### src/rtl/vu_meter_pkg.sv
// Shared constants, hold-FSM state type and bar helper for the stereo VU meter.
package vu_meter_pkg;

    localparam int LED_PER_CH   = 8;
    localparam int DB_STEP_BITS = 1;

    typedef enum logic [1:0] {
        HOLD_IDLE = 2'd0,
        HOLD_HOLD = 2'd1,
        HOLD_FALL = 2'd2
    } hold_state_e;

    // Bar of lvl lit LEDs starting at the quiet end (bit 0).
    function automatic logic [LED_PER_CH-1:0] therm(input logic [3:0] lvl);
        logic [LED_PER_CH-1:0] t;
        t = '0;
        for (int i = 0; i < LED_PER_CH; i++) begin
            t[i] = (lvl > 4'(i));
        end
        return t;
    endfunction

endpackage

### src/rtl/vu_meter_channel.sv
// One meter channel: magnitude, windowed peak, log quantiser, decay ballistics
// and, when PEAK_HOLD_EN is defined, a peak-hold dot FSM.
module vu_meter_channel
    import vu_meter_pkg::*;
#(
    parameter int d_width      = 24,
    parameter int hold_windows = 16
) (
    input  logic                  mclk,
    input  logic                  reset_n,
    input  logic                  i_dv,
    input  logic                  i_win_end,
    input  logic                  i_quant_v,
    input  logic                  i_out_v,
    input  logic [d_width-1:0]    i_data,
    output logic [LED_PER_CH-1:0] o_led
);

    localparam logic [d_width-1:0] MAG_MAX = {1'b0, {(d_width-1){1'b1}}};
    localparam logic [d_width-1:0] MAG_MIN = {1'b1, {(d_width-1){1'b0}}};

    logic [d_width-1:0]    mag, mx;
    logic [d_width-1:0]    peak_q, peak_d, win_pk_q, win_pk_d;
    logic [3:0]            lvl, disp_q, disp_d;
    logic [LED_PER_CH-1:0] led_q, led_d, dot;

    always_comb begin
        if (!i_data[d_width-1])  mag = i_data;
        else if (i_data == MAG_MIN) mag = MAG_MAX;
        else                     mag = -i_data;
        mx       = (mag > peak_q) ? mag : peak_q;
        peak_d   = peak_q;
        win_pk_d = win_pk_q;
        if (i_win_end) begin
            win_pk_d = mx;
            peak_d   = '0;
        end else if (i_dv) begin
            peak_d = mx;
        end

        // One LED per 6 dB, lowest LED eight steps below full scale.
        lvl = '0;
        for (int k = 0; k < LED_PER_CH; k++) begin
            if (win_pk_q >= (d_width'(1) << (d_width - 9 + k * DB_STEP_BITS))) lvl = lvl + 4'd1;
        end
        disp_d = disp_q;
        if (i_quant_v) disp_d = (lvl >= disp_q) ? lvl : disp_q - 4'd1;
    end

`ifdef PEAK_HOLD_EN
    // state     | meaning
    // HOLD_IDLE | no dot shown
    // HOLD_HOLD | dot frozen at hold_lvl until the timer expires
    // HOLD_FALL | dot drops one LED per window
    localparam int TW = $clog2(hold_windows + 1);
    localparam logic [TW-1:0] TMR_LOAD = TW'(hold_windows);

    hold_state_e st_q, st_d;
    logic [3:0]    hold_q, hold_d;
    logic [TW-1:0] tmr_q, tmr_d;

    always_ff @(posedge mclk or negedge reset_n) begin
        if (!reset_n) begin
            st_q   <= HOLD_IDLE;
            hold_q <= '0;
            tmr_q  <= '0;
        end else begin
            st_q   <= st_d;
            hold_q <= hold_d;
            tmr_q  <= tmr_d;
        end
    end

    always_comb begin
        st_d   = st_q;
        hold_d = hold_q;
        tmr_d  = tmr_q;
        if (i_out_v) begin
            case (st_q)
                HOLD_IDLE: if (disp_q != 4'd0) begin
                    st_d   = HOLD_HOLD;
                    hold_d = disp_q;
                    tmr_d  = TMR_LOAD;
                end
                HOLD_HOLD: if (disp_q > hold_q) begin
                    hold_d = disp_q;
                    tmr_d  = TMR_LOAD;
                end else if (tmr_q <= TW'(1)) begin
                    st_d  = HOLD_FALL;
                    tmr_d = '0;
                end else begin
                    tmr_d = tmr_q - TW'(1);
                end
                HOLD_FALL: if (disp_q >= hold_q) begin
                    st_d   = HOLD_HOLD;
                    hold_d = disp_q;
                    tmr_d  = TMR_LOAD;
                end else if (hold_q <= 4'd1) begin
                    st_d   = HOLD_IDLE;
                    hold_d = '0;
                end else begin
                    hold_d = hold_q - 4'd1;
                end
                default: st_d = HOLD_IDLE;
            endcase
        end
        dot = (hold_d != 4'd0) ? (LED_PER_CH'(1) << (hold_d - 4'd1)) : '0;
    end
`else
    assign dot = '0;
`endif

    assign led_d = i_out_v ? (therm(disp_q) | dot) : led_q;

    always_ff @(posedge mclk or negedge reset_n) begin
        if (!reset_n) begin
            peak_q   <= '0;
            win_pk_q <= '0;
            disp_q   <= '0;
            led_q    <= '0;
        end else begin
            peak_q   <= peak_d;
            win_pk_q <= win_pk_d;
            disp_q   <= disp_d;
            led_q    <= led_d;
        end
    end

    assign o_led = led_q;

endmodule

### src/rtl/vu_meter.sv
// Stereo peak bar-graph meter: shared window counter and output strobe, two channels.
// Define PEAK_HOLD_EN to add a falling peak-hold dot to each bar.
module vu_meter
    import vu_meter_pkg::*;
#(
    parameter int d_width      = 24,
    parameter int window       = 1024,
    parameter int hold_windows = 16
) (
    input  logic                    mclk,
    input  logic                    reset_n,
    input  logic                    i_dv,
    input  logic [d_width-1:0]      i_l_data,
    input  logic [d_width-1:0]      i_r_data,
    output logic [2*LED_PER_CH-1:0] o_led,
    output logic                    o_win_done
);

    localparam int CW = (window > 1) ? $clog2(window) : 1;

    logic [CW-1:0] cnt_q, cnt_d;
    logic          win_end;
    logic          quant_v_q, quant_v_d, out_v_q, out_v_d, win_done_q, win_done_d;
    logic [LED_PER_CH-1:0] l_led, r_led;

    always_comb begin
        win_end    = i_dv && (cnt_q == CW'(window - 1));
        cnt_d      = i_dv ? cnt_q + CW'(1) : cnt_q;
        quant_v_d  = win_end;
        out_v_d    = quant_v_q;
        win_done_d = out_v_q;
    end

    always_ff @(posedge mclk or negedge reset_n) begin
        if (!reset_n) begin
            cnt_q      <= '0;
            quant_v_q  <= 1'b0;
            out_v_q    <= 1'b0;
            win_done_q <= 1'b0;
        end else begin
            cnt_q      <= cnt_d;
            quant_v_q  <= quant_v_d;
            out_v_q    <= out_v_d;
            win_done_q <= win_done_d;
        end
    end

    vu_meter_channel #(.d_width(d_width), .hold_windows(hold_windows)) u_left (
        .mclk(mclk), .reset_n(reset_n), .i_dv(i_dv), .i_win_end(win_end),
        .i_quant_v(quant_v_q), .i_out_v(out_v_q), .i_data(i_l_data), .o_led(l_led)
    );

    vu_meter_channel #(.d_width(d_width), .hold_windows(hold_windows)) u_right (
        .mclk(mclk), .reset_n(reset_n), .i_dv(i_dv), .i_win_end(win_end),
        .i_quant_v(quant_v_q), .i_out_v(out_v_q), .i_data(i_r_data), .o_led(r_led)
    );

    assign o_led      = {l_led, r_led};
    assign o_win_done = win_done_q;

endmodule

### config.mk
export PLATFORM = asap7
export DESIGN_NAME = vu_meter
export DESIGN_NICKNAME = d
export VERILOG_FILES = /design/src/rtl/vu_meter_pkg.sv /design/src/rtl/vu_meter_channel.sv /design/src/rtl/vu_meter.sv
export SDC_FILE = /design/constraint.sdc
export NUM_CORES = 1
export LEC_CHECK = 0
export BUFFER_PORTS_ARGS = -buffer_cell BUFx2_ASAP7_75t_R
export CAP_MARGIN = 20
export CORE_MARGIN = 0.5
export CORE_UTILIZATION = 30
export CORNER = WC
export CTS_CLUSTER_SIZE = 8
export DETAILED_ROUTE_END_ITERATION = 8
export GPL_TIMING_DRIVEN = 0
export HOLD_SLACK_MARGIN = 5.0
export SYNTH_ARGS = -nofsm -noshare
export SYNTH_HDL_FRONTEND = slang
export SYNTH_HIERARCHICAL = 1
export SYNTH_MINIMUM_KEEP_SIZE = 0
export SYNTH_SLANG_ARGS = --single-unit
export TNS_END_PERCENT = 50
### constraint.sdc
# times in ps, capacitances in fF
create_clock -name mclk -period 1225 [get_ports mclk]
set_clock_uncertainty 20 [all_clocks]
set_input_delay 245 -clock mclk [delete_from_list [all_inputs] [get_ports mclk]]
set_output_delay 245 -clock mclk [all_outputs]
set_load 5 [all_outputs]
* Word level (Yosys, flattened, before mapping)
Cells that the tools add are included.
Word-level totals: input bits 51, output and inout bits 17, register bits after elaboration 133, logic and storage cells 100
Operators by class: magnitude comparators 36, equality and inequality tests 3, mux-type cells 28, add/sub/neg operators 19, reduce and logical (&&, ||, !) cells 2
Operator list (number):
- two-way mux 24 bit | 10
- two-way mux 4 bit | 16
- adder 4 x 1 -> 4 bit (second input constant) | 12
- == test 24 bit (second input constant) | 2
- >= comparator 24 x 16 -> 1 bit (second input constant) | 2
- >= comparator 24 x 17 -> 1 bit (second input constant) | 2
- >= comparator 24 x 18 -> 1 bit (second input constant) | 2
- >= comparator 24 x 19 -> 1 bit (second input constant) | 2
- >= comparator 24 x 20 -> 1 bit (second input constant) | 2
- >= comparator 24 x 21 -> 1 bit (second input constant) | 2
- >= comparator 24 x 22 -> 1 bit (second input constant) | 2
- >= comparator 24 x 23 -> 1 bit (second input constant) | 2
- greater-than comparator 24 bit | 2
- negation 24 bit | 2
- greater-than comparator 4 x 3 -> 1 bit (second input constant) | 8
- greater-than comparator 4 x 1 -> 1 bit (second input constant) | 4
- greater-than comparator 4 x 2 -> 1 bit (second input constant) | 4
- adder 10 x 1 -> 10 bit (second input constant) | 1
- == test 10 bit (second input constant) | 1
- >= comparator 4 bit | 2
- subtractor 4 x 1 -> 4 bit (second input constant) | 2
- adder 1 x 1 -> 2 bit (second input constant) | 2
- two-way mux 1 bit | 2
- nonzero test 2 bit | 1
- logical AND 1 bit | 1

* Depth between registers and ports, before layout
Gate-level depths: netlist of the first run.
depth in word-level cells 18, mapped depth 16, gate-level depth less buffers 11

* Modules after synthesis
Netlist of the first run, hierarchy kept.
Modules (own cells, without submodules):
- vu_meter_channel | seq. area each 17.059 um2, area an instance 59.457 um2, cells each 447, instances 2
- vu_meter | seq. area each 4.928 um2, area an instance 7.844 um2, cells each 41, instances 1

* Worst setup path after synthesis of the first run
Ideal clock, no wire load.
path kind input -> register, start point input i_l_data[1], end point register u_left.win_pk_q[22], library setup time 34.7 ps, data required time 1170.3 ps, slack 247.0 ps, path buffers 4, arrival time 923.3 ps, cell stages on the path 15, cell sequence BUFx6f > OR5x1 > OR3x1 > BUFx6f > OR2x6 > BUFx12f > AND2x2 > XNOR2x2 > AND4x1 > AND4x1 > AO211x2 > OA211x2 > BUFx2 > AND2x2 > OA31x2
Between the ends: word-level cells in the longest chain between the ends 5, elaborated cells between the ends (all ways) 6, those cells by class 1 x add/sub; 1 x order compare; 1 x eq/ne; 3 x mux
RTL lines:
- start: declaration | line vu_meter.sv:13 | input logic [d_width-1:0] i_l_data,
- negation 24 bit / == test 24 bit (equally long branches) | line vu_meter_channel.sv:30, vu_meter_channel.sv:29
- two-way mux 24 bit | line vu_meter_channel.sv:29 | else if (i_data == MAG_MIN) mag = MAG_MAX;
- two-way mux 24 bit * | line vu_meter_channel.sv:28 | if (!i_data[d_width-1]) mag = i_data;
- greater-than comparator 24 bit | line vu_meter_channel.sv:31 | mx = (mag > peak_q) ? mag : peak_q;
- two-way mux 24 bit * | line vu_meter_channel.sv:31
- end signal: assignment | line vu_meter_channel.sv:123 | win_pk_q <= win_pk_d;
- end: declaration | line vu_meter_channel.sv:23 | logic [d_width-1:0] peak_q, peak_d, win_pk_q, win_pk_d;
Mark *: on every way between the ends. The rest lies on a longest branch, timed or not. A chain may end at the register's enable or synchronous reset.

* Worst setup path in the final report of the first run
start point input i_r_data[17], end point register u_right.peak_q[3]
Between the ends: word-level cells in the longest chain between the ends 7, elaborated cells between the ends (all ways) 8, those cells by class 1 x add/sub; 1 x order compare; 1 x eq/ne; 5 x mux
RTL lines:
- start: declaration | line vu_meter.sv:14 | input logic [d_width-1:0] i_r_data,
- negation 24 bit / == test 24 bit (equally long branches) | line vu_meter_channel.sv:30, vu_meter_channel.sv:29
- two-way mux 24 bit | line vu_meter_channel.sv:29
- two-way mux 24 bit * | line vu_meter_channel.sv:28
- greater-than comparator 24 bit | line vu_meter_channel.sv:31
- two-way mux 24 bit * | line vu_meter_channel.sv:31
- two-way mux 24 bit * | line vu_meter_channel.sv:37 | end else if (i_dv) begin
- two-way mux 24 bit * | line vu_meter_channel.sv:34 | if (i_win_end) begin
- end signal: assignment | line vu_meter_channel.sv:122 | peak_q <= peak_d;
- end: declaration | line vu_meter_channel.sv:23
Mark *: on every way between the ends. The rest lies on a longest branch, timed or not. The select of a mux whose other input is x is not followed.

==> qor.yml, run 1 <==
run_status:
  outcome: "completed"
place:
  portBuffers: 63
  gp_congestion: 0.559
  hpwlAfterDp_mm: 1.95
drt:
  drt_iter0_drc: 183
  via_count: 9091
  routedLengthm2_mm: 1.09
  detail_route.wl_per_cell_um: 1.99
  viasPerCell: 7.18
  ant_nets: 0
  drc_errors: 0
  wl_m3_mm: 1.23
  first_pass_iters: 4
  routed_wl_mm: 2.52
  dr_wl_m4_um: 148
finish:
  syn_to_final_growth_pct: 12.7
  drive_above_1_share: 0.394
  ff_latch_area_um2: 39.0
  fillerInstances: 2021
  antenna_cells: 0
  nets: 1162
  multi_input_area_um2: 75.4
cts:
  insertion_delay_ps: 103
  numCtsBuffers: 9
  post-cts-setup-buffer-count: 0
  cts_tree: "done"
  holdBufCountCts: 0
  clkSinkCount: 103
  clkTransAtPathRegs_ps: 48
  cts-resized-gates: 0
  htreeDepth: 3
  clockBufferDepth: 2
  cts-root-buf: "BUFx4"
sta:
  fin_crit_ps: 941
  worst_slew_pin_slew_ps: 121
  fmax_mhz: 1060
  finalCritPeriodShare: 0.768
  max_slew_margin: 0.621
  grt_setup_unrepaired: "false"
  setup_tns_ps: 0
  hold_violations: 0
  setup-violations-final: 0
  slew_violations: 0
setup_path:
  r2r_cells: 11
  crit_type: "primary input to register"
  critPathLaunchType: "primary input"
  ff2ff_setup_slack_ps: 567
  cp.required_ps: 1280
  critical_path.endpoint_type: "register"
  cp_max_fo: 10
  crit_arrival_ps: 996
  r2r_start: "u_right/peak_q[1]"
  r2r-end: "u_right/peak_q[15]"
global_routing:
  grt_start_max_net_pins: 47
  grt_pass1_wl_mm: 4.06
  grt_overflow_total: 0
  grt_pass1_vias: 8324
  track_usage: 0.0669
yosys:
  yosysTopAreaCellShare: 0.308
  syn_area_um2: 127
  yosysTopAreaCell: "DFFASRHQNx1"
  synthFlopType: "DFFASRHQNx1"
  ys_ff_latch: 103
  ys_warn_count: 34
  async_reset_ff_frac: 1.00
  synthDistinctLibCells: 41
  synthTopCellsByArea: "DFFASRHQNx1 (31%), XNOR2x2 (6.1%), OA211x2 (4.0%), AO21x1 (4.0%), AOI21x1 (3.9%)"
  syn_inst: 935
  yosysSeqAreaShare: 0.308
  syn_area_per_cell_um2: 0.136
floorplan:
  die_w_um: 21.6
  die_h_um: 21.6
  fp.coreArea_um2: 414
  pin_count: 68
  fp-row-count: 75
  initial_core_util: 0.306
  die_area_um2: 465
power:
  peakVddDrop_uv: 641
  finalPower_uw: 380
  power.leakage_uw: 1.36
  power_density_nw_per_um2: 2660
hold_path:
  hp-start: "out_v_q"
  whs_path_depth: 1
  hold-path-endpoint: "o_win_done"
  hp-class: "register to register"
flow_run:
  drv_cap: 0
cell usage in the layout, fill, tap and decap left out, types with 3 or more instances in the layout:
cell type and n:
AND2x2 34, AND3x1 36, AND4x1 24, AO211x2 4, AO21x1 58, AO221x1 4, AO22x1 4, AO31x2 14
AO32x1 10, AOI211x1 20, AOI21x1 42, AOI22x1 4, BUFx2 94, BUFx3 31, BUFx4 9, BUFx6f 14
DFFASRHQNx1 103, INVx1 104, INVx6 3, MAJx2 18, NAND2x1 32, NAND3x1 4, NOR2x1 31, OA211x2 44
OA21x2 46, OA22x2 6, OA31x2 10, OAI21x1 28, OR2x2 31, OR3x1 26, OR4x1 19, OR5x1 16
TIEHIx1 103, XNOR2x2 48, XOR2x2 20
where the power goes:
part,switching [uW],internal [uW]
Combinational,83.4,120
Clock,29.6,15.8
Sequential,23.5,106
worst max path at each step:
stage	startpoint	endpoint
global route	i_r_data[17]	u_right/win_pk_q[18]
CTS	i_r_data[17]	u_right/peak_q[20]
floorplan	i_l_data[1]	u_left/win_pk_q[22]
detailed placement	i_r_data[17]	u_right/peak_q[3]
global placement	i_r_data[17]	u_right/win_pk_q[18]
finish	i_r_data[17]	u_right/peak_q[3]
cells by family after synthesis:
family | Yosys count | synth area share
simple gates | 261 | 0.195
buf+inv | 184 | 0.0964
other cells | 3 | 0.00104
xor+xnor | 72 | 0.0916
compound gates | 294 | 0.289
flops | 103 | 0.308
fa+ha+maj | 18 | 0.0186
per-stage QoR:
stage          worst slack (ps)  instance area (um^2)  hold slack, ps   util  std cells
2_1_floorplan               247                   131            53.2      -       1035
3_3_place_gp                183                   140            56.6  0.338       1248
3_5_place_dp                183                   141            57.7  0.340       1250
4_1_cts                     293                   143            56.7  0.345       1266
5_1_grt                     274                   143            59.1  0.345       1266
6_report                    284                   143            54.9  0.345       1266
per-layer routing:
metal | share of wire | track usage | vias up
M7 | 0 | 0 | -
M6 | 0 | 0 | 0
M5 | 0.019 | 0.0157 | 0
M4 | 0.059 | 0.0105 | 51
M3 | 0.49 | 0.134 | 345
M2 | 0.43 | 0.166 | 5177
M1 | - | - | 3518
layout make-up:
type,count,share of cell area
inverters,105,0.0323
flip-flops and latches,103,0.273
clock buffers,10,0.00786
repair buffers,65,0.0378
well taps,150,0.0306
plain buffers,79,0.0533
multi-input cells,645,0.528
tie cells,103,0.0315
clock inverters,6,0.00582
state kept, by name (all words and copies together), names as in the netlist:
signal	count
u_left/win_pk_q	9
u_right/peak_q	24
u_right/win_pk_q	9
out_v_d	1
u_left/o_led	8
u_right/o_led	8
u_right/disp_q	4
out_v_q	1
u_left/disp_q	4
o_win_done	1
cnt_q	10
u_left/peak_q	24
Yosys cell counts (6+ instances only):
cell type,count
AND2x2,34
AOI211x1,20
BUFx3,31
OR2x2,31
INVx1,104
MAJx2,18
NAND2x1,32
AND4x1,24
OA211x2,44
AO31x2,14
XOR2x2,20
AND3x1,36
OA22x2,6
OR3x1,26
AO21x1,58
BUFx6f,14
AO32x1,10
DFFASRHQNx1,103
AOI21x1,42
BUFx2,32
XNOR2x2,48
OA31x2,10
NOR2x1,31
OR4x1,19
OAI21x1,28
OR5x1,16
OA21x2,46
critical path, cell delays in order:
cell and delay (ps):
BUFx2 35, OR5x1 85, OR5x1 99, OR2x6 52, BUFx3 46, NAND2x1 49, XNOR2x2 68, AND4x1 34
AO221x1 51, OA211x2 76, NAND2x2 30, BUFx3 50, OA211x2 46, BUFx3 25
Power figures use the tool's default switching activity.
==> run 2, diff against run 1 <==
--- a/config.mk
+++ b/config.mk
@@ -5,6 +5,7 @@
 export SDC_FILE = /design/constraint.sdc
 export NUM_CORES = 1
 export LEC_CHECK = 0
+export ABC_AREA = 1
 export BUFFER_PORTS_ARGS = -buffer_cell BUFx2_ASAP7_75t_R
 export CAP_MARGIN = 20
 export CORE_MARGIN = 0.5
==> constraint.sdc (replaced) <==
# times in ps, capacitances in fF
create_clock -name mclk -period 833 [get_ports mclk]
set_clock_uncertainty 20 [all_clocks]
set_input_delay 166.6 -clock mclk [delete_from_list [all_inputs] [get_ports mclk]]
set_output_delay 166.6 -clock mclk [all_outputs]
set_load 5 [all_outputs]
==> run 2 against run 1 <==
  * First-iteration DRC count is 58% lower
  * Sequential power is 8% lower
  * Combinational power is 6% lower
  * Clock power is 70% higher
  * Critical path depth is 7 higher
  * Core utilization is 0.63 points lower
  * Sequential cell count stayed put
==> qor.yml, run 2 <==
run_status:
  outcome: "completed"
setup_path:
  slowest_stage: "NOR2x2"
  crit_type: "primary input to register"
  critPathLaunchType: "primary input"
  crit_arrival_ps: 838  # -158 ps
  path_depth: 21  # +7
  slowest_delay_ps: 47  # -52 ps
  cp_max_fo: 10  # unchanged
  crit_chain: "BUFx2 > NOR2x2 > NAND2x2 > NOR2x2 > NAND2x2 > NOR2x2 > BUFx12f > AOI21x1 > NOR2x1 > OAI21x1 > INVx1 > NAND2x1 > INVx2 > NAND2x2 > INVx1 > NAND3x1 > OAI21x1 > BUFx6f > NAND2x1 > NAND2x1 > OAI21x1"
  cp.required_ps: 863  # -417 ps
  r2r_cells: 9  # -2
  critPathBufInv: 6  # +2
  critPathTopFamily: "simple AND/OR/NAND/NOR gates"
  critical_path.endpoint_type: "register"
global_routing:
  grt_pass1_wl_mm: 4.63  # +14%
  grt_pass1_vias: 10200  # +23%
  track_usage: 0.0625  # -0.00446
  grt_start_max_net_pins: 43  # -8.5%
  grt_overflow_total: 0  # unchanged
floorplan:
  fp-row-count: 83  # +11%
  die_w_um: 23.6  # +9.4%
  initial_core_util: 0.303  # -0.00278
  die_h_um: 23.6  # +9.4%
  fp.coreArea_um2: 505  # +22%
  die_area_um2: 556  # +20%
  pin_count: 68  # unchanged
yosys:
  synthDistinctLibCells: 37  # -9.8%
  ys_warn_count: 34  # unchanged
  synth_comb_area_leader: "simple AND/OR/NAND/NOR gates"
  synthFlopType: "DFFASRHQNx1"
  syn_area_um2: 153  # +21%
  synthTopCellsByArea: "DFFASRHQNx1 (26%), AOI21x1 (9.8%), NAND2x1 (9.6%), OAI21x1 (9.0%), NOR2x1 (8.6%)"
  yosysSeqAreaShare: 0.255  # -0.0527
  synth_simple_gate_area_frac: 0.363  # +0.168
  async_reset_ff_frac: 1.00  # unchanged
  yosysTopAreaCellShare: 0.255  # -0.0527
  ys_ff_latch: 103  # unchanged
  syn_area_per_cell_um2: 0.119  # -13%
  synthAdderAreaFrac: 0.00343  # -0.0152
  syn_inst: 1290  # +38%
  yosys.area_share.xor_xnor: 0.0358  # -0.0557
  yosysTopAreaCell: "DFFASRHQNx1"
  yosys.cell_count.top_type: "INVx1"
  synth_common_cells: "INVx1 (217), NAND2x1 (168), NOR2x1 (150)"
  synth_compound_area_frac: 0.245  # -0.0447
drt:
  routed_wl_mm: 2.77  # +9.9%
  ant_nets: 0  # unchanged
  first_pass_iters: 2  # -2
  drc_errors: 0  # unchanged
  via_count: 10500  # +15%
  viasPerCell: 6.39  # -11%
  drt_iter0_drc: 77  # -58%
  detail_route.wl_per_cell_um: 1.68  # -15%
cts:
  numCtsBuffers: 9  # unchanged
  cts-resized-gates: 0  # unchanged
  cts-root-buf: "BUFx8"
  clockBufferDepth: 2  # unchanged
  insertion_delay_ps: 84  # -19 ps
  cts_tree: "done"
  clkTransAtPathRegs_ps: 29  # -18 ps
  clkSinkCount: 103  # unchanged
  htreeDepth: 3  # unchanged
place:
  hpwlAfterDp_mm: 2.30  # +18%
  portBuffers: 63  # unchanged
  place_worst_setup_slack_ps: -93.3  # -276 ps
  dp.cells: 1621  # +30%
  gp_congestion: 0.552  # -1.3%
  dpl_cell_area_um2: 168  # +19%
finish:
  final_util: 0.338  # -0.00634
  drive_above_1_share: 0.200  # -0.194
  fin_area_um2: 171  # +20%
  nets: 1523  # +31%
  antenna_cells: 0  # unchanged
  ff_latch_area_um2: 39.0  # unchanged
  instances_no_fill: 1643  # +30%
  syn_to_final_growth_pct: 11.6
  fillerInstances: 2473  # +22%
  multi_input_area_um2: 99.0  # +31%
  top_regs: "u_left/peak_q (24), u_right/peak_q (24), cnt_q (10)"
  final_common_cell: "INVx1"
  layout_common_cells: "INVx1 (217), NAND2x1 (168), NOR2x1 (150)"
sta:
  setup-violations-final: 0  # unchanged
  fmax_mhz: 1240
  hold_ws_ps: 61.7  # +6.83 ps
  max_slew_margin: 0.576  # -0.0457
  finalCritPeriodShare: 0.969
  fin_crit_ps: 807
  grt_setup_unrepaired: "false"
  finalWorstSetupSlack_ps: 25.6  # -258 ps
  hold_violations: 0  # unchanged
  slew_violations: 0  # unchanged
  worst_slew_pin_slew_ps: 136  # +14.6 ps
power:
  sequentialPowerShare: 0.306  # -0.036
  power_switching_share: 0.453  # +0.0936
  combPwrFrac: 0.495  # -0.043
  power.share.clock: 0.199  # +0.080
  power.internal_uw: 211  # -13%
  p_switching_uw: 176  # +29%
  power_density_nw_per_um2: 2270  # -15%
  power.leakage_uw: 1.81  # +33%
  peakVddDrop_uv: 1080  # +68%
hold_path:
  hp-class: "register to register"
  whs_path_depth: 1  # unchanged
flow_run:
  drv_cap: 0  # unchanged
## run 2: cell types whose count changed after synthesis, moves of 26 or more
cell     previous run  this run
OAI21x1            28       118
NAND2x1            32       168
OA21x2             46        11
NOR2x1             31       150
AOI21x1            42       129
OA211x2            44         0
OR3x1              26        52
AND3x1             36        10
NOR2x2              0        27
BUFx3              31         0
INVx1             104       217
XNOR2x2            48         3
## run 2: worst paths after layout
check	start	slack (ps)	endpoint
setup / recovery	i_r_data[0]	26	u_right/peak_q[16]
hold / removal	u_right/o_led[1]	62	u_right/o_led[1]
setup reg to reg	cnt_q[4]	204	u_left/peak_q[14]
hold reg to reg	u_right/o_led[1]	62	u_right/o_led[1]
max in group asynchronous	reset_n	548	u_right/peak_q[8]
min in group asynchronous	reset_n	73	u_left/o_led[7]
## run 2: final cells by class
class,instances,share of cell area
clock inverter,6,0.00495
tie,103,0.0264
inverter,225,0.0588
sequential,103,0.229
clock buffer,10,0.00965
multi-input combinational,919,0.580
timing repair buffer,71,0.0357
tap,166,0.0283
buffer,40,0.0277
## run 2: per-layer routing
layer | vias up | wire, um | global-route usage
M2 | 5833 | 1180 | 0.148
M4 | 61 | 144 | 0.0182
M3 | 268 | 1410 | 0.130
M1 | 4334 | - | -
M6 | 0 | 0 | 0
M5 | 0 | 34 | 0.00652
M7 | - | 0 | 0
## run 2: timing repair
action / CTS / global route
setup endpoints to repair: 0 / 55
setup buffers: 0 / 6
hold buffers: 0 / 0
hold endpoints to repair: 0 / 0
## run 2: cells by family after synthesis
group	after synthesis
buffers and inverters	265
flip-flops	103
adder cells (fa/ha/maj)	4
AO/OA/AOI/OAI	334
other	3
XOR/XNOR	34
AND/OR/NAND/NOR	547
## run 2: power by group through the flow
stage	sequential [uW]	combinational (uW)	clock (uW)
final	119	192	77.2
after global routing	120	204	83.6
after CTS	119	193	79.8
after detailed placement	121	193	0
after global placement	121	189	0
after floorplan	118	169	0
## run 2: metrics by stage
step                setup TNS (ps)  power (uW)
CTS                              0         392
floorplan                        0         287
finish                           0         388
global placement             -4452         310
detailed placement           -4794         314
global route                     0         408
==> run 3, diff against run 2 <==
--- a/config.mk
+++ b/config.mk
@@ -9,15 +9,14 @@
 export BUFFER_PORTS_ARGS = -buffer_cell BUFx2_ASAP7_75t_R
 export CAP_MARGIN = 20
 export CORE_MARGIN = 0.5
-export CORE_UTILIZATION = 30
+export CORE_UTILIZATION = 56
 export CORNER = WC
 export CTS_CLUSTER_SIZE = 8
 export DETAILED_ROUTE_END_ITERATION = 8
 export GPL_TIMING_DRIVEN = 0
 export HOLD_SLACK_MARGIN = 5.0
+export PLACE_DENSITY = 0.79
 export SYNTH_ARGS = -nofsm -noshare
 export SYNTH_HDL_FRONTEND = slang
-export SYNTH_HIERARCHICAL = 1
-export SYNTH_MINIMUM_KEEP_SIZE = 0
 export SYNTH_SLANG_ARGS = --single-unit
 export TNS_END_PERCENT = 50
==> run 3 against run 2 <==
  * Wire length is 16% lower
  * Setup slack got worse by 5.8 ps
  * Register-to-register slack got worse by 59 ps
  * Total power down 32%
  * Largest cell class unchanged
==> qor.yml, run 3 <==
run_status:
  outcome: "completed"
place:
  gp_congestion: 0.550  # -0.43%
  hpwlAfterDp_mm: 1.95  # -15%
  dp.cells: 1446  # -11%
  portBuffers: 64  # +1.6%
  dpl_cell_area_um2: 153  # -8.4%
cts:
  insertion_delay_ps: 102  # +18 ps
  htreeDepth: 3  # unchanged
  clkSinkCount: 103  # unchanged
  holdBufCountCts: 0  # unchanged
  cts_tree: "done"
  clockBufferDepth: 2  # unchanged
  cts-root-buf: "BUFx4"
  clkTransAtPathRegs_ps: 52  # +23 ps
  numCtsBuffers: 9  # unchanged
yosys:
  yosysSeqAreaShare: 0.278  # +0.0231
  yosys.cell_count.top_type: "NAND2x1"
  syn_area_um2: 140  # -8.3%
  async_reset_ff_frac: 1.00  # unchanged
  yosysTopAreaCell: "DFFASRHQNx1"
  ys_ff_latch: 103  # unchanged
  synthDistinctLibCells: 34  # -8.1%
  syn_inst: 1162  # -9.9%
  ys_warn_count: 1  # -97%
  syn_area_per_cell_um2: 0.121  # +1.8%
  synthTopCellsByArea: "DFFASRHQNx1 (28%), NAND2x1 (13%), OAI21x1 (9.3%), NOR2x1 (9.0%), AOI21x1 (9.0%)"
  synth_common_cells: "NAND2x1 (208), INVx1 (165), NOR2x1 (144)"
  synthFlopType: "DFFASRHQNx1"
  yosysTopAreaCellShare: 0.278  # +0.0231
finish:
  syn_to_final_growth_pct: 11.3
  fin_area_um2: 156  # -8.6%
  drive_above_1_share: 0.224  # +0.0236
  layout_common_cells: "NAND2x1 (208), INVx1 (165), NOR2x1 (144)"
  instances_no_fill: 1464  # -11%
  top_regs: "u_left.peak_q (24), u_right.peak_q (24), cnt_q (10)"
  antenna_cells: 0  # unchanged
  nets: 1394  # -8.5%
  final_common_cell: "NAND2x1"
setup_path:
  critPathLaunchType: "primary input"
  crit_arrival_ps: 859  # +21 ps
  critPathTopFamily: "simple AND/OR/NAND/NOR gates"
  cp_max_fo: 10  # unchanged
  crit_type: "primary input to register"
  slowest_stage: "BUFx3"
  cp.required_ps: 878  # +15 ps
  crit_chain: "BUFx2 > NOR2x2 > NAND2x2 > NOR2x2 > NAND2x2 > NOR2x2 > NAND2x2 > BUFx3 > AND2x2 > NOR2x1 > AOI21x1 > AND3x1 > AND3x1 > AND2x2 > AOI21x1 > BUFx6f > NAND2x1 > NAND2x1 > OAI21x1"
  critPathBufInv: 3  # -3
  critical_path.endpoint_type: "register"
  slowest_delay_ps: 55  # +8 ps
sta:
  max_slew_margin: 0.589  # +0.0136
  hold_ws_ps: 46.2  # -15.6 ps
  fmax_mhz: 1230  # -0.71%
  grt_setup_unrepaired: "false"
  finalCritPeriodShare: 0.976  # +0.00694
  setup-violations-final: 0  # unchanged
  slew_violations: 0  # unchanged
  fin_crit_ps: 813  # +5.78 ps
  hold_violations: 0  # unchanged
  worst_slew_pin_slew_ps: 131  # -4.35 ps
drt:
  drc_errors: 0  # unchanged
  detail_route.wl_per_cell_um: 1.59  # -5.3%
  ant_nets: 0  # unchanged
  via_count: 9493  # -9.6%
  routed_wl_mm: 2.33  # -16%
  first_pass_iters: 4  # +2
  viasPerCell: 6.48  # +1.5%
  drt_iter0_drc: 96  # +25%
global_routing:
  grt_overflow_total: 0  # unchanged
  track_usage: 0.106  # +0.0431
  grt_pass1_wl_mm: 4.02  # -13%
  grt_start_max_net_pins: 38  # -12%
  grt_pass1_vias: 9231  # -9.6%
floorplan:
  pin_count: 68  # unchanged
  fp.coreArea_um2: 247  # -51%
  die_h_um: 16.8  # -29%
  initial_core_util: 0.568  # +0.265
  fp-row-count: 58  # -30%
  die_w_um: 16.8  # -29%
  die_area_um2: 283  # -49%
hold_path:
  hp-class: "primary input to async pin"
power:
  combPwrFrac: 0.400  # -0.095
  power_density_nw_per_um2: 1690  # -26%
  finalPower_uw: 263  # -32%
  p_switching_uw: 109  # -38%
  power.leakage_uw: 1.59  # -12%
  power_switching_share: 0.415  # -0.0374
  power.share.clock: 0.256  # +0.057
  sequentialPowerShare: 0.344  # +0.038
  power.internal_uw: 152  # -28%
  peakVddDrop_uv: 1070  # -0.51%
flow_run:
  drv_cap: 0  # unchanged
-- run 3: path summary, 6_finish.rpt --
path,start,end,slack [ps],cells after the start
min in group mclk,u_left.o_led[1],u_left.o_led[1],63,1
max reg2reg,cnt_q[0],u_right.peak_q[15],145,12
min,reset_n,u_left.o_led[7],46,1
max,i_l_data[0],u_left.peak_q[22],20,19
min reg2reg,u_left.o_led[1],u_left.o_led[1],63,1
max in group asynchronous,reset_n,u_left.peak_q[4],628,2
-- run 3: layout make-up --
| class | instances | area, um^2 |
|---|---|---|
| Fill cell | 1403 | 90.9 |
| Multi-Input combinational cell | 850 | 89.9 |
| Sequential cell | 103 | 39.0 |
| Inverter | 167 | 7.36 |
| Timing Repair Buffer | 68 | 5.50 |
| Tie cell | 103 | 4.51 |
| Buffer | 41 | 3.91 |
| Tap cell | 116 | 3.38 |
| Clock inverter | 6 | 1.30 |
| Clock buffer | 10 | 1.12 |
-- run 3: power groups by stage --
| stage | clock network (uW) | logic (uW) | registers [uW] |
|---|---|---|---|
| 6_report | 67.4 | 105 | 90.4 |
| 5_1_grt | 71.7 | 111 | 91.1 |
| 4_1_cts | 68.7 | 106 | 90.5 |
| 3_5_place_dp | 0 | 105 | 92.9 |
| 3_3_place_gp | 0 | 103 | 93.0 |
| 2_1_floorplan | 0 | 89.6 | 92.2 |
-- run 3: cell families after synthesis --
group	Yosys count	share of synthesized area
XOR/XNOR	59	0.0675
AND/OR/NAND/NOR	495	0.332
AO/OA/AOI/OAI	288	0.234
other	1	0.000312
buffers and inverters	208	0.0801
adder cells (fa/ha/maj)	8	0.00748
flip-flops	103	0.278
-- run 3: through the flow --
step | TNS [ps] | util | worst slack [ps]
floorplan | 0 | - | 6.76
CTS | 0 | 0.631 | 25.9
global route | 0 | 0.632 | 1.69
global placement | -3775 | 0.619 | -73.7
detailed placement | -4318 | 0.621 | -84.0
finish | 0 | 0.632 | 19.8
-- run 3: what timing repair did --
action	CTS	global route
resized for setup	0	1
endpoints found under the setup margin	0	11
setup buffers	0	2
-- run 3: routing by layer --
layer	vias to the layer above	global-route usage	routed length, um
M1	3909	-	-
M2	5205	0.242	883
M3	321	0.238	1280
M4	58	0.0161	137
M5	0	0.0139	33
M6	0	0	0
M7	-	0	0
